### config.mk
export PLATFORM = ihp-sg13g2
export DESIGN_NAME = cdc_pulse_feeder_flat
export DESIGN_NICKNAME = d
export VERILOG_FILES = /design/src/rtl/cdc_pulse_feeder_if.sv /design/src/rtl/cdc_pulse_feeder.sv /design/src/flat_wrapper.sv
export SDC_FILE = /design/constraint.sdc
export NUM_CORES = 1
export LEC_CHECK = 0
export BUFFER_PORTS_ARGS = -buffer_cell sg13g2_buf_2
export CORE_MARGIN = 20
export CORE_UTILIZATION = 54
export DETAILED_ROUTE_END_ITERATION = 10
export PLACE_DENSITY = 0.76
export SYNTH_ARGS = -nofsm -noshare
export SYNTH_HDL_FRONTEND = slang
export SYNTH_SLANG_ARGS = --single-unit
### constraint.sdc
create_clock -name s_clk -period 1.7 [get_ports s_clk]
set_clock_uncertainty 0.05 [all_clocks]
set_input_delay 0.085 -clock s_clk [delete_from_list [all_inputs] [get_ports s_clk]]
set_output_delay 0.085 -clock s_clk [all_outputs]
set_load 0.01 [all_outputs]
### src/rtl/cdc_pulse_feeder_if.sv
// Source-domain signal bundle between an event producer, the pulse feeder and
// the handshake pulse synchronizer.
interface cdc_pulse_feeder_if #(
   parameter int CNT_W = 8
);
   logic             s_event_in;
   logic             s_busy;
   logic             s_clr_err;
   logic             s_pulse_out;
   logic [CNT_W-1:0] s_pending;
   logic             s_overflow;
   logic             s_timeout_err;

   modport master (
      input  s_event_in,
      input  s_busy,
      input  s_clr_err,
      output s_pulse_out,
      output s_pending,
      output s_overflow,
      output s_timeout_err
   );

   modport slave (
      output s_event_in,
      output s_busy,
      output s_clr_err,
      input  s_pulse_out,
      input  s_pending,
      input  s_overflow,
      input  s_timeout_err
   );
endinterface

### src/rtl/cdc_pulse_feeder.sv
// Queues incoming event pulses and feeds them one at a time to the handshake
// pulse synchronizer, only while it reports not-busy.
module cdc_pulse_feeder #(
   parameter int CNT_W  = 8,
   parameter int TO_CYC = 64
) (
   input  logic                s_clk,
   input  logic                s_rst,
   cdc_pulse_feeder_if.master  bus
);

   localparam int               TO_W    = (TO_CYC > 1) ? $clog2(TO_CYC) : 1;
   localparam logic [TO_W-1:0]  TO_LAST = TO_W'(TO_CYC - 1);
   localparam logic [CNT_W-1:0] CNT_MAX = '1;

   typedef enum logic [1:0] {
      IDLE,
      ISSUE,
      WAIT_HI,
      WAIT_LO
   } state_t;

   state_t           state;
   logic [CNT_W-1:0] count;
   logic [TO_W-1:0]  to_cnt;
   logic             pulse_r;
   logic             ovf_r;
   logic             to_r;

   logic             inc;
   logic             dec;
   logic             ovf_set;
   logic             to_hit;

   assign inc     = bus.s_event_in;
   assign dec     = (state == IDLE) && (count != '0) && !bus.s_busy;
   assign ovf_set = inc && !dec && (count == CNT_MAX);
   assign to_hit  = (TO_CYC != 0) && (state == WAIT_HI) && !bus.s_busy &&
                    (to_cnt == TO_LAST);

   // A timed-out issue is not re-queued; the event counts as delivered.
   always_ff @(posedge s_clk) begin
      if (s_rst) begin
         state   <= IDLE;
         count   <= '0;
         to_cnt  <= '0;
         pulse_r <= 1'b0;
         ovf_r   <= 1'b0;
         to_r    <= 1'b0;
      end else begin
         pulse_r <= 1'b0;
         case (state)
            IDLE: begin
               if (dec) begin
                  state   <= ISSUE;
                  pulse_r <= 1'b1;
               end
            end
            ISSUE: begin
               state  <= WAIT_HI;
               to_cnt <= '0;
            end
            WAIT_HI: begin
               if (bus.s_busy) begin
                  state <= WAIT_LO;
               end else if (to_hit) begin
                  state <= IDLE;
               end else begin
                  to_cnt <= to_cnt + TO_W'(1);
               end
            end
            WAIT_LO: begin
               if (!bus.s_busy) begin
                  state <= IDLE;
               end
            end
            default: state <= IDLE;
         endcase

         if (inc && !dec) begin
            if (count != CNT_MAX) begin
               count <= count + CNT_W'(1);
            end
         end else if (dec && !inc) begin
            count <= count - CNT_W'(1);
         end

         // A fresh set condition outranks a same-cycle clear.
         if (ovf_set) begin
            ovf_r <= 1'b1;
         end else if (bus.s_clr_err) begin
            ovf_r <= 1'b0;
         end

         if (to_hit) begin
            to_r <= 1'b1;
         end else if (bus.s_clr_err) begin
            to_r <= 1'b0;
         end
      end
   end

   assign bus.s_pulse_out   = pulse_r;
   assign bus.s_pending     = count;
   assign bus.s_overflow    = ovf_r;
   assign bus.s_timeout_err = to_r;

endmodule
### src/flat_wrapper.sv
// flat-port wrapper written by rule: the top's interface ports become plain ports
module cdc_pulse_feeder_flat 
#(
   parameter int CNT_W  = 8,
   parameter int TO_CYC = 64
)
  (s_clk, s_rst, bus_s_event_in, bus_s_busy, bus_s_clr_err, bus_s_pulse_out, bus_s_pending, bus_s_overflow, bus_s_timeout_err);
  cdc_pulse_feeder_if #(.CNT_W(CNT_W)) bus_i ();
  input  logic s_clk;
  input  logic s_rst;
  input wire logic [$bits(bus_i.s_event_in)-1:0] bus_s_event_in;
  input wire logic [$bits(bus_i.s_busy)-1:0] bus_s_busy;
  input wire logic [$bits(bus_i.s_clr_err)-1:0] bus_s_clr_err;
  output wire logic [$bits(bus_i.s_pulse_out)-1:0] bus_s_pulse_out;
  output wire logic [$bits(bus_i.s_pending)-1:0] bus_s_pending;
  output wire logic [$bits(bus_i.s_overflow)-1:0] bus_s_overflow;
  output wire logic [$bits(bus_i.s_timeout_err)-1:0] bus_s_timeout_err;
  assign bus_i.s_event_in = bus_s_event_in;
  assign bus_i.s_busy = bus_s_busy;
  assign bus_i.s_clr_err = bus_s_clr_err;
  assign bus_s_pulse_out = bus_i.s_pulse_out;
  assign bus_s_pending = bus_i.s_pending;
  assign bus_s_overflow = bus_i.s_overflow;
  assign bus_s_timeout_err = bus_i.s_timeout_err;
  cdc_pulse_feeder #(.CNT_W(CNT_W), .TO_CYC(TO_CYC)) u_core (.s_clk(s_clk), .s_rst(s_rst), .bus(bus_i));
endmodule
==> results.json, run 1 <==
{
  "status": "complete, no violations",
  "die_y_um": 102.8,
  "syn_area_sq_mm": 0.002130,
  "critPathLaunchType": "register",
  "nets": 186,
  "via_count": 1097,
  "grt_max_degree": 9,
  "cts-root-buf": "buf_2",
  "min_to": "u_core.state[0]",
  "p_leak_nw": 79.25,
  "drt_first_iter_violations": 53,
  "num_tap_cells": 0,
  "die_w_um": 102.8,
  "end_kind": "register",
  "pin_count": 16,
  "syn_inst": 136,
  "rsz0062_at_grt": "no",
  "numPortBuffers": 15,
  "grt_pass1_wl_mm": 6.300,
  "core-area_sq_mm": 0.003538,
  "overflow": 0,
  "drive_gt1_frac": 0.1444,
  "post_drt_wl_per_cell_um": 20.51,
  "totalPowerFinal_w": 0.001681,
  "path_class": "register to register",
  "drtAntennaViolNets": 0,
  "period_share": 0.8429,
  "final_cell_mix": "20 x nor2_1, 20 x buf_2, 19 x dfrbpq_1, 19 x tiehi, 11 x buf_1",
  "hold_depth": 3,
  "dp_worst_setup_slack_ns": 0.3024,
  "htreeDepth": 2,
  "finalSetupViolCount": 0,
  "timing.rr.start": "u_core.bus.s_pending[5]",
  "viasPerCell": 6.094,
  "tns_ns": 0,
  "insertion_delay_ns": 0.20,
  "worstPathMaxFanout": 8,
  "cts_hold_buf": 1,
  "routed-wl-metal4_um": 188,
  "vdd_ir_drop_max_mv": 7.017,
  "metal3_wirelength_mm": 1.708,
  "antenna_found_initial": 0,
  "power_per_cell_area_mw_per_mm2": 687.2,
  "ctsResizeCount": 0,
  "area_growth_pct": 14.82,
  "yosysUniqueCellTypes": 31,
  "worst_slack_ns": 0.2671,
  "drtPass1Iterations": 4,
  "metal2Wirelength_mm": 1.794,
  "start_util": 0.6021,
  "rrSetupSlack_ns": 0.27,
  "worstRegToRegCells": 5,
  "antenna_cells": 0,
  "cts_buffer_depth": 2,
  "wirelength_mm": 3.691,
  "yosys_register_bits": 19,
  "track_usage": 0.05281,
  "dp.final_hpwl_mm": 2.852,
  "yosysSeqAreaShare": 0.4370,
  "fmax_mhz": 697.9,
  "arrival_ns": 1.47,
  "min_from": "bus_s_busy",
  "cts_post_setup_buffers_inserted": 0,
  "drc": 0,
  "slew_headroom": 0.9183,
  "hp-class": "input pin to register",
  "drv_fanout": 0,
  "worst_pin_slew_ns": 0.2050,
  "drv_cap": 0,
  "yosys_warnings": 1,
  "dieArea_sq_mm": 0.01057,
  "rows": 15,
  "hold_viol": 0,
  "r2r_end": "u_core.bus.s_pending[4]",
  "gp_congestion": 0.4930,
  "grt_pass1_vias": 1119,
  "cp.required_ns": 1.73,
  "cts_made_buffers": 5,
  "synth_area_per_cell_sq_um": 15.66,
  "cts_tree": "done",
  "min_period_ns": 1.433,
  "clock-sinks": 19,
  "clkTransAtPathRegs_ns": 0.06,
  "slew_violations": 0
}
-- cells by family after synthesis --
logic type	after synthesis	share of synthesized area
buffers and inverters	13	0.06134
xor gates and xnor gates	1	0.006815
DFF	19	0.4370
and+or+nand+nor	66	0.3016
AOI/OAI and AO/OA	31	0.1464
other	1	0.003408
muxes	5	0.04345
-- area by class of cell --
class / instances / area, sq um
sequential: 19 / 930.8
timing repair buffer: 27 / 232.2
tie: 19 / 137.9
multi-input combinational: 103 / 1061
fill: 179 / 1092
clock buffer: 5 / 45.36
clock inverter: 1 / 5.443
inverter: 6 / 32.66
-- cells in the mapped netlist --
| cell | count | area, sq um |
|---|---|---|
| nand3b_1 | 1 | 12.70 |
| and2_1 | 4 | 36.29 |
| a21oi_1 | 9 | 81.65 |
| nor3_1 | 6 | 54.43 |
| nor3_2 | 1 | 16.33 |
| mux2_1 | 4 | 72.58 |
| and3_1 | 3 | 38.10 |
| or3_2 | 3 | 43.55 |
| nor2b_1 | 5 | 45.36 |
| and4_1 | 3 | 43.55 |
| or4_1 | 2 | 29.03 |
| and4_2 | 1 | 16.33 |
| tiehi | 1 | 7.258 |
| mux2_2 | 1 | 19.96 |
| nand2_1 | 5 | 36.29 |
| buf_1 | 3 | 21.77 |
| a21o_1 | 1 | 12.70 |
| dfrbpq_1 | 19 | 930.8 |
| inv_1 | 6 | 32.66 |
| or3_1 | 1 | 12.70 |
| nand4_1 | 4 | 43.55 |
| a22oi_1 | 9 | 97.64 |
| nor4_1 | 3 | 32.66 |
| a221oi_1 | 2 | 29.03 |
| o21ai_1 | 10 | 90.72 |
| nand3_1 | 3 | 27.22 |
| xnor2_1 | 1 | 14.52 |
| buf_4 | 2 | 29.03 |
| buf_8 | 2 | 47.17 |
| nand2b_1 | 1 | 9.072 |
| nor2_1 | 20 | 145.2 |
-- critical path, stage by stage, from the launching register on --
cell and delay [ns]:
dfrbpq_1 0.26, or4_1 0.26, o21ai_1 0.15, mux2_2 0.27, a221oi_1 0.14, mux2_1 0.20
-- state kept, by name, indices dropped and copies added, names as in the netlist --
| name | count |
|---|---|
| u_core.bus.s_pulse_out | 1 |
| u_core.bus.s_timeout_err | 1 |
| u_core.bus.s_overflow | 1 |
| u_core.bus.s_pending | 8 |
| u_core.to_cnt | 6 |
| u_core.state | 2 |
-- how the worst max path moves through the flow --
stage | from | end | depth (start not counted)
3_3_place_gp | u_core.bus.s_pending[5] | u_core.bus.s_pending[4] | 5
4_1_cts | u_core.bus.s_pending[5] | u_core.bus.s_pending[4] | 5
6_report | u_core.bus.s_pending[5] | u_core.bus.s_pending[4] | 5
3_5_place_dp | u_core.bus.s_pending[5] | u_core.bus.s_pending[4] | 5
2_1_floorplan | u_core.bus.s_pending[0] | u_core.bus.s_pending[4] | 7
5_1_grt | u_core.bus.s_pending[5] | u_core.bus.s_pending[4] | 5
-- power by group --
group	total, W	internal, W	switching [W]
clock	0.000158	0.0000603	0.0000976
sequential	0.000855	0.000768	0.0000872
combinational	0.000668	0.000316	0.000352
-- through the flow --
step | hold slack [ns] | util | cell area (sq um) | instances
floorplan | 0.1495 | - | 2261 | 154
global placement | 0.1794 | 0.6723 | 2379 | 173
detailed placement | 0.1833 | 0.6723 | 2379 | 173
CTS | 0.05438 | 0.6913 | 2446 | 180
global route | 0.04800 | 0.6913 | 2446 | 180
finish | 0.06230 | 0.6913 | 2446 | 180
-- routing by layer --
layer / up-vias / GRT usage / part of all wire
Metal1: 575 / - / -
Metal2: 486 / 0.1271 / 0.49
Metal3: 36 / 0.08887 / 0.46
Metal4: 0 / 0 / 0.051
Metal5: - / 0 / 0
No activity file was read; power rests on OpenSTA's default activity.
==> inputs of run 2 (changes only) <==
clock period = 1.4 ns   (was 1.7 ns; I/O delays follow)
==> run 2 against run 1 <==
Net effect:
- combinational power increased by 44%
- via count is 4.5% higher
- routed wire length rose by 8.7%
- clock power up 32%
- sequential cell count did not move
- critical path depth unchanged
- largest power group unchanged
- highest routed layer unchanged
- critical endpoint unchanged
==> results.json, run 2 (synthesized netlist as in run 1, its figures left out) <==
{
  "worstPathMaxFanout": 8,
  "fillCellCount": 183,
  "worst_pin_slew_ns": 0.2329,
  "pin_count": 16,
  "antenna_found_initial": 0,
  "final_cell_mix": "23 x buf_1, 21 x buf_2, 20 x nor2_1",
  "register_area_sq_um": 932.6,
  "die_w_um": 102.8,
  "start_util": 0.6021,
  "cts-root-buf": "buf_2",
  "layoutNonFillerInstCount": 193,
  "status": "complete, no violations",
  "dieArea_sq_mm": 0.01057,
  "drv_cap": 0,
  "hold_viol": 0,
  "core-area_sq_mm": 0.003538,
  "whs_ns": 0.04905,
  "cp_cell_sequence": "or4_1 > o21ai_1 > mux2_2 > a221oi_1 > mux2_1",
  "metal3_wirelength_mm": 1.942,
  "overflow": 0,
  "drtPass1Iterations": 4,
  "min_period_ns": 1.355,
  "vdd_ir_drop_max_mv": 7.468,
  "htreeDepth": 2,
  "multiInputGateArea_sq_mm": 0.001061,
  "area_growth_pct": 19.42,
  "drc": 0,
  "post_drt_wl_per_cell_um": 20.79,
  "crit_cells": 5,
  "numPortBuffers": 15,
  "end_kind": "register",
  "cp.required_ns": 1.44,
  "drt_first_iter_violations": 48,
  "wirelength_mm": 4.012,
  "via_count": 1146,
  "dp.final_hpwl_mm": 3.055,
  "power_per_cell_area_mw_per_mm2": 850.5,
  "arrival_ns": 1.39,
  "period_share": 0.9679,
  "slowest_stage": "mux2_2",
  "mostFrequentLayoutCell": "buf_1",
  "critPathLaunchType": "register",
  "cts_made_buffers": 5,
  "insertion_delay_ns": 0.20,
  "drive_gt1_frac": 0.1451,
  "viasPerCell": 5.938,
  "slew_violations": 0,
  "p_leak_nw": 71.35,
  "clkTransAtPathRegs_ns": 0.06,
  "gp_congestion": 0.4937,
  "fmax_mhz": 738.0,
  "nets": 197,
  "metal2Wirelength_mm": 2.003,
  "hold_depth": 3,
  "antenna_cells": 0,
  "finalSetupViolCount": 0,
  "path_class": "register to register",
  "worstRegToRegCells": 5,
  "cp_top_family": "multiplexers",
  "slew_headroom": 0.9071,
  "drtAntennaViolNets": 0,
  "track_usage": 0.05487,
  "routed-wl-metal4_um": 66,
  "grt_max_degree": 9,
  "place_inst": 178,
  "cts_tree": "done",
  "largest_reg_flops": 8,
  "cts_buffer_depth": 2,
  "drv_fanout": 0,
  "hp-class": "input pin to register",
  "num_tap_cells": 0,
  "die_y_um": 102.8,
  "critical_path_buf_inv_count": 0,
  "clock-sinks": 19,
  "rows": 15,
  "grt_pass1_wl_mm": 6.508,
  "crit_path_max_incr_delay_ns": 0.27,
  "grt_pass1_vias": 1160
}
==> run 2: cell types whose count changed in the layout (fill, tap and decap cells not counted), sizes merged <==
cell / change
buf: +13
==> run 2: per-stage QoR <==
step                instance area [sq um]    util  setup WS [ns]   TNS [ns]  power [W]
CTS                                  2498  0.7062        0.01884          0   0.002112
global placement                     2417  0.6831        0.09381          0   0.001884
floorplan                            2263       -       -0.01709   -0.01709   0.001674
detailed placement                   2417  0.6831        0.04143          0   0.001900
finish                               2544  0.7190        0.04495          0   0.002164
global route                         2544  0.7190      -0.007253  -0.007253   0.002283
==> run 2: worst register-to-register path, stage delays in order, from the launching register on <==
cell,delay (ns)
dfrbpq_1,0.19
or4_1,0.24
o21ai_1,0.18
mux2_2,0.27
a221oi_1,0.12
mux2_1,0.19
==> run 2: metal layers <==
layer	GRT usage	share of wire
Metal2	0.1267	0.50
Metal3	0.09636	0.48
Metal4	0	0.016
Metal5	0	0
==> run 2: final cells by class <==
type                       instances  area share
multi-input combinational        103      0.4173
sequential                        19      0.3666
timing repair buffer              38      0.1234
tie                               19     0.05421
clock buffer                       7     0.02354
inverter                           6     0.01284
clock inverter                     1    0.002140
==> run 2: path summary, 6_finish.rpt <==
path	start	end	slack (ns)
setup / recovery	u_core.bus.s_pending[5]	u_core.bus.s_pending[4]	0.04
hold / removal	bus_s_busy	u_core.state[0]	0.05
hold reg to reg	u_core.to_cnt[5]	u_core.to_cnt[5]	0.27
setup reg to reg	u_core.bus.s_pending[5]	u_core.bus.s_pending[4]	0.04
==> run 2: power breakdown <==
part	internal (W)	switching, W
Clock	0.0000890	0.000119
Combinational	0.000438	0.000523
Sequential	0.000934	0.0000612
==> run 2: what timing repair did <==
action                     4_1_cts  5_1_grt
setup endpoints to repair        0        4
hold endpoints to repair         1        0
setup buffers                    0        6
gates resized for setup          0        1
hold buffers                     1        0
==> inputs of run 3 (changes only) <==
ABC_AREA = 1   (was default)
CORE_MARGIN = default   (was 20)
==> run 3 against run 2 <==
Net effect:
- the run now ends with setup timing unresolved
- clock power is 6% higher
- routed wire length is 13% higher
- combinational power grew 34%
- sequential share of layout area down 3.7 points
- clock-buffer cell count stayed put
- final area is 12% higher
- critical path depth increased by 7
- synthesized cell count up 15%
==> results.json, run 3 <==
{
  "p_switching_w": 0.0009236,
  "synth_comb_area_leader": "simple AND/OR/NAND/NOR gates",
  "post_drt_wl_per_cell_um": 19.02,
  "timing.rr.start": "u_core.state[1]",
  "wirelength_mm": 4.546,
  "drtAntennaViolNets": 0,
  "gp_congestion": 0.4731,
  "numPortBuffers": 15,
  "via_count": 1273,
  "drt_first_iter_violations": 93,
  "antenna_cells": 0,
  "vdd_ir_drop_max_mv": 7.625,
  "end_kind": "register",
  "violations": "setup timing",
  "area_growth_pct": 34.24,
  "overflow": 0,
  "drv_cap": 0,
  "yosysMostFrequentCell": "a21oi_1",
  "synth-simple-area-share": 0.2308,
  "finalSetupViolCount": 4,
  "drtPass1Iterations": 4,
  "worst_pin_slew_ns": 0.1765,
  "dpl_cell_area_sq_mm": 0.002593,
  "cts_made_buffers": 5,
  "p_leak_nw": 72.38,
  "core-area_sq_mm": 0.003774,
  "yosys_register_bits": 19,
  "die_y_um": 97.81,
  "synth_compound_area_frac": 0.1712,
  "cts_tree": "done",
  "synth_commonest_cells": "25 x a21oi_1, 24 x inv_1, 21 x nand2_1, 19 x dfrbpq_1, 14 x o21ai_1",
  "antenna_found_initial": 0,
  "viasPerCell": 5.326,
  "cts-root-buf": "buf_2",
  "status": "finished, violations left",
  "pin_count": 16,
  "dp.final_hpwl_mm": 3.285,
  "crit_start": "u_core.state[1]",
  "cp_top_family": "simple AND/OR/NAND/NOR gates",
  "clock-sinks": 19,
  "fmax_mhz": 664.6,
  "min_from": "bus_s_clr_err",
  "mostFrequentLayoutCell": "buf_1",
  "slew_violations": 0,
  "pwr-share-clk": 0.089,
  "start_util": 0.5644,
  "netSwitchingFraction": 0.3713,
  "synth-xor-area-share": 0.07496,
  "hold_viol": 0,
  "clkTransAtPathRegs_ns": 0.07,
  "final_cell_mix": "41 x buf_1, 24 x buf_2, 23 x inv_1, 23 x a21oi_1, 19 x tiehi",
  "htreeDepth": 2,
  "syn_area_sq_mm": 0.002130,
  "grt_max_degree": 9,
  "yosysTopAreaCell": "dfrbpq_1",
  "p_int_w": 0.001564,
  "rows": 16,
  "die_w_um": 97.81,
  "path_class": "register to register",
  "drc": 0,
  "dieArea_sq_mm": 0.009566,
  "nets": 243,
  "drv_fanout": 0,
  "track_usage": 0.06739,
  "whs_ns": 0.03050,
  "num_tap_cells": 0,
  "grt_pass1_wl_mm": 6.919,
  "yosys_warnings": 1,
  "power_per_cell_area_mw_per_mm2": 870.0,
  "insertion_delay_ns": 0.20,
  "drive_gt1_frac": 0.2343,
  "muxShareOfSynthArea": 0,
  "fin_area_sq_mm": 0.002859,
  "yosysUniqueCellTypes": 24,
  "synth_top_area_share": 0.4370,
  "critical_path_buf_inv_count": 2,
  "cp.required_ns": 1.44,
  "critPathLaunchType": "register",
  "slowest_stage": "dfrbpq_1",
  "cts_buffer_depth": 2,
  "synth_area_per_cell_sq_um": 13.57,
  "worstPathMaxFanout": 5,
  "p_comb_frac": 0.519,
  "cpMostUsedCell": "o21ai_1",
  "tns_ns": -0.3093,
  "p_seq_frac": 0.392,
  "synthFlopType": "dfrbpq_1",
  "largest_reg_flops": 8,
  "grt_pass1_vias": 1203,
  "crit_path_max_incr_delay_ns": 0.20,
  "yosys-top-cells-area": "dfrbpq_1 44%, a21oi_1 11%, nand2_1 7.2%",
  "min_period_ns": 1.505,
  "cp_cell_sequence": "nor3_2 > nor2b_2 > nor2_2 > inv_2 > nand2_2 > o21ai_1 > buf_1 > and3_1 > nand3_1 > o21ai_1 > xor2_1 > a21oi_1",
  "slew_headroom": 0.9296,
  "worst_slack_ns": -0.1046,
  "hp-class": "input pin to register",
  "period_share": 1.075,
  "arrival_ns": 1.54,
  "yosysSeqAreaShare": 0.4370,
  "syn_inst": 157,
  "rsz0062_at_grt": "yes"
}
[run 3: cell types whose count changed after synthesis, sizes merged, moves of 4 or more]
cell / previous run / this run
a21oi: 9 / 25
and4: 4 / 0
a22oi: 9 / 1
o21ai: 10 / 14
inv: 6 / 25
buf: 7 / 3
xnor2: 1 / 8
nand2: 5 / 22
or3: 4 / 0
mux2: 5 / 0
nor2: 20 / 13
[run 3: worst register-to-register path: cells and delay by family (launching register included)]
kind / cells / stage delay, ns
and+or+nand+nor: 6 / 0.65
xor gates and xnor gates: 1 / 0.13
buffers and inverters: 2 / 0.17
AOI/OAI and AO/OA: 3 / 0.19
DFF: 1 / 0.20
[run 3: path summary, 6_finish.rpt]
path	endpoint	slack, ns	depth (start not counted)
max reg2reg	u_core.bus.s_pending[6]	-0.10	12
max	u_core.bus.s_pending[6]	-0.10	12
min reg2reg	u_core.to_cnt[4]	0.24	2
min	u_core.bus.s_timeout_err	0.03	4
[run 3: power by group through the flow]
stage / registers [W] / logic [W] / clock network (W)
floorplan: 0.00106 / 0.000664 / 0
global placement: 0.000979 / 0.00109 / 0
detailed placement: 0.000983 / 0.00114 / 0
CTS: 0.000971 / 0.00120 / 0.000222
global route: 0.000981 / 0.00143 / 0.000251
finish: 0.000975 / 0.00129 / 0.000221
[run 3: logic make-up (layout without fill, tap and decap cells)]
kind of cell / after synthesis / after routing
AO/OA/AOI/OAI: 40 / 40
XOR/XNOR: 11 / 11
buffers and inverters: 28 / 92
flip-flops: 19 / 19
other: 1 / 19
AND/OR/NAND/NOR: 58 / 58
[run 3: through the flow]
step,power (W),setup WS [ns],cells,utilization
after floorplan,0.001723,0.0001076,175,-
after global placement,0.002072,-0.08633,218,0.6870
after detailed placement,0.002122,-0.1174,218,0.6870
after CTS,0.002395,-0.04860,233,0.7255
after global routing,0.002661,-0.2084,239,0.7577
final,0.002488,-0.1046,239,0.7577
[run 3: area by class of cell]
cell class	instances	area, sq um
clock buffer	7	59.88
timing repair buffer	59	471.7
multi-input combinational	109	1100
tie	19	137.9
sequential	19	943.5
clock inverter	1	5.443
fill	175	914.5
inverter	25	141.5
[run 3: repair_timing]
| action | CTS | global route |
|---|---|---|
| endpoints found under the setup margin | 5 | 15 |
| gates resized for setup | 6 | 18 |
| pin swaps | 4 | 8 |
| hold buffers | 0 | 1 |
| setup buffers | 7 | 9 |
| hold endpoints to repair | 0 | 4 |
[run 3: routing by layer]
metal	part of all wire	track usage	routed length [um]
Metal3	0.40	0.1045	1805
Metal2	0.56	0.1739	2540
Metal5	0.0040	0	18
Metal4	0.040	0	181
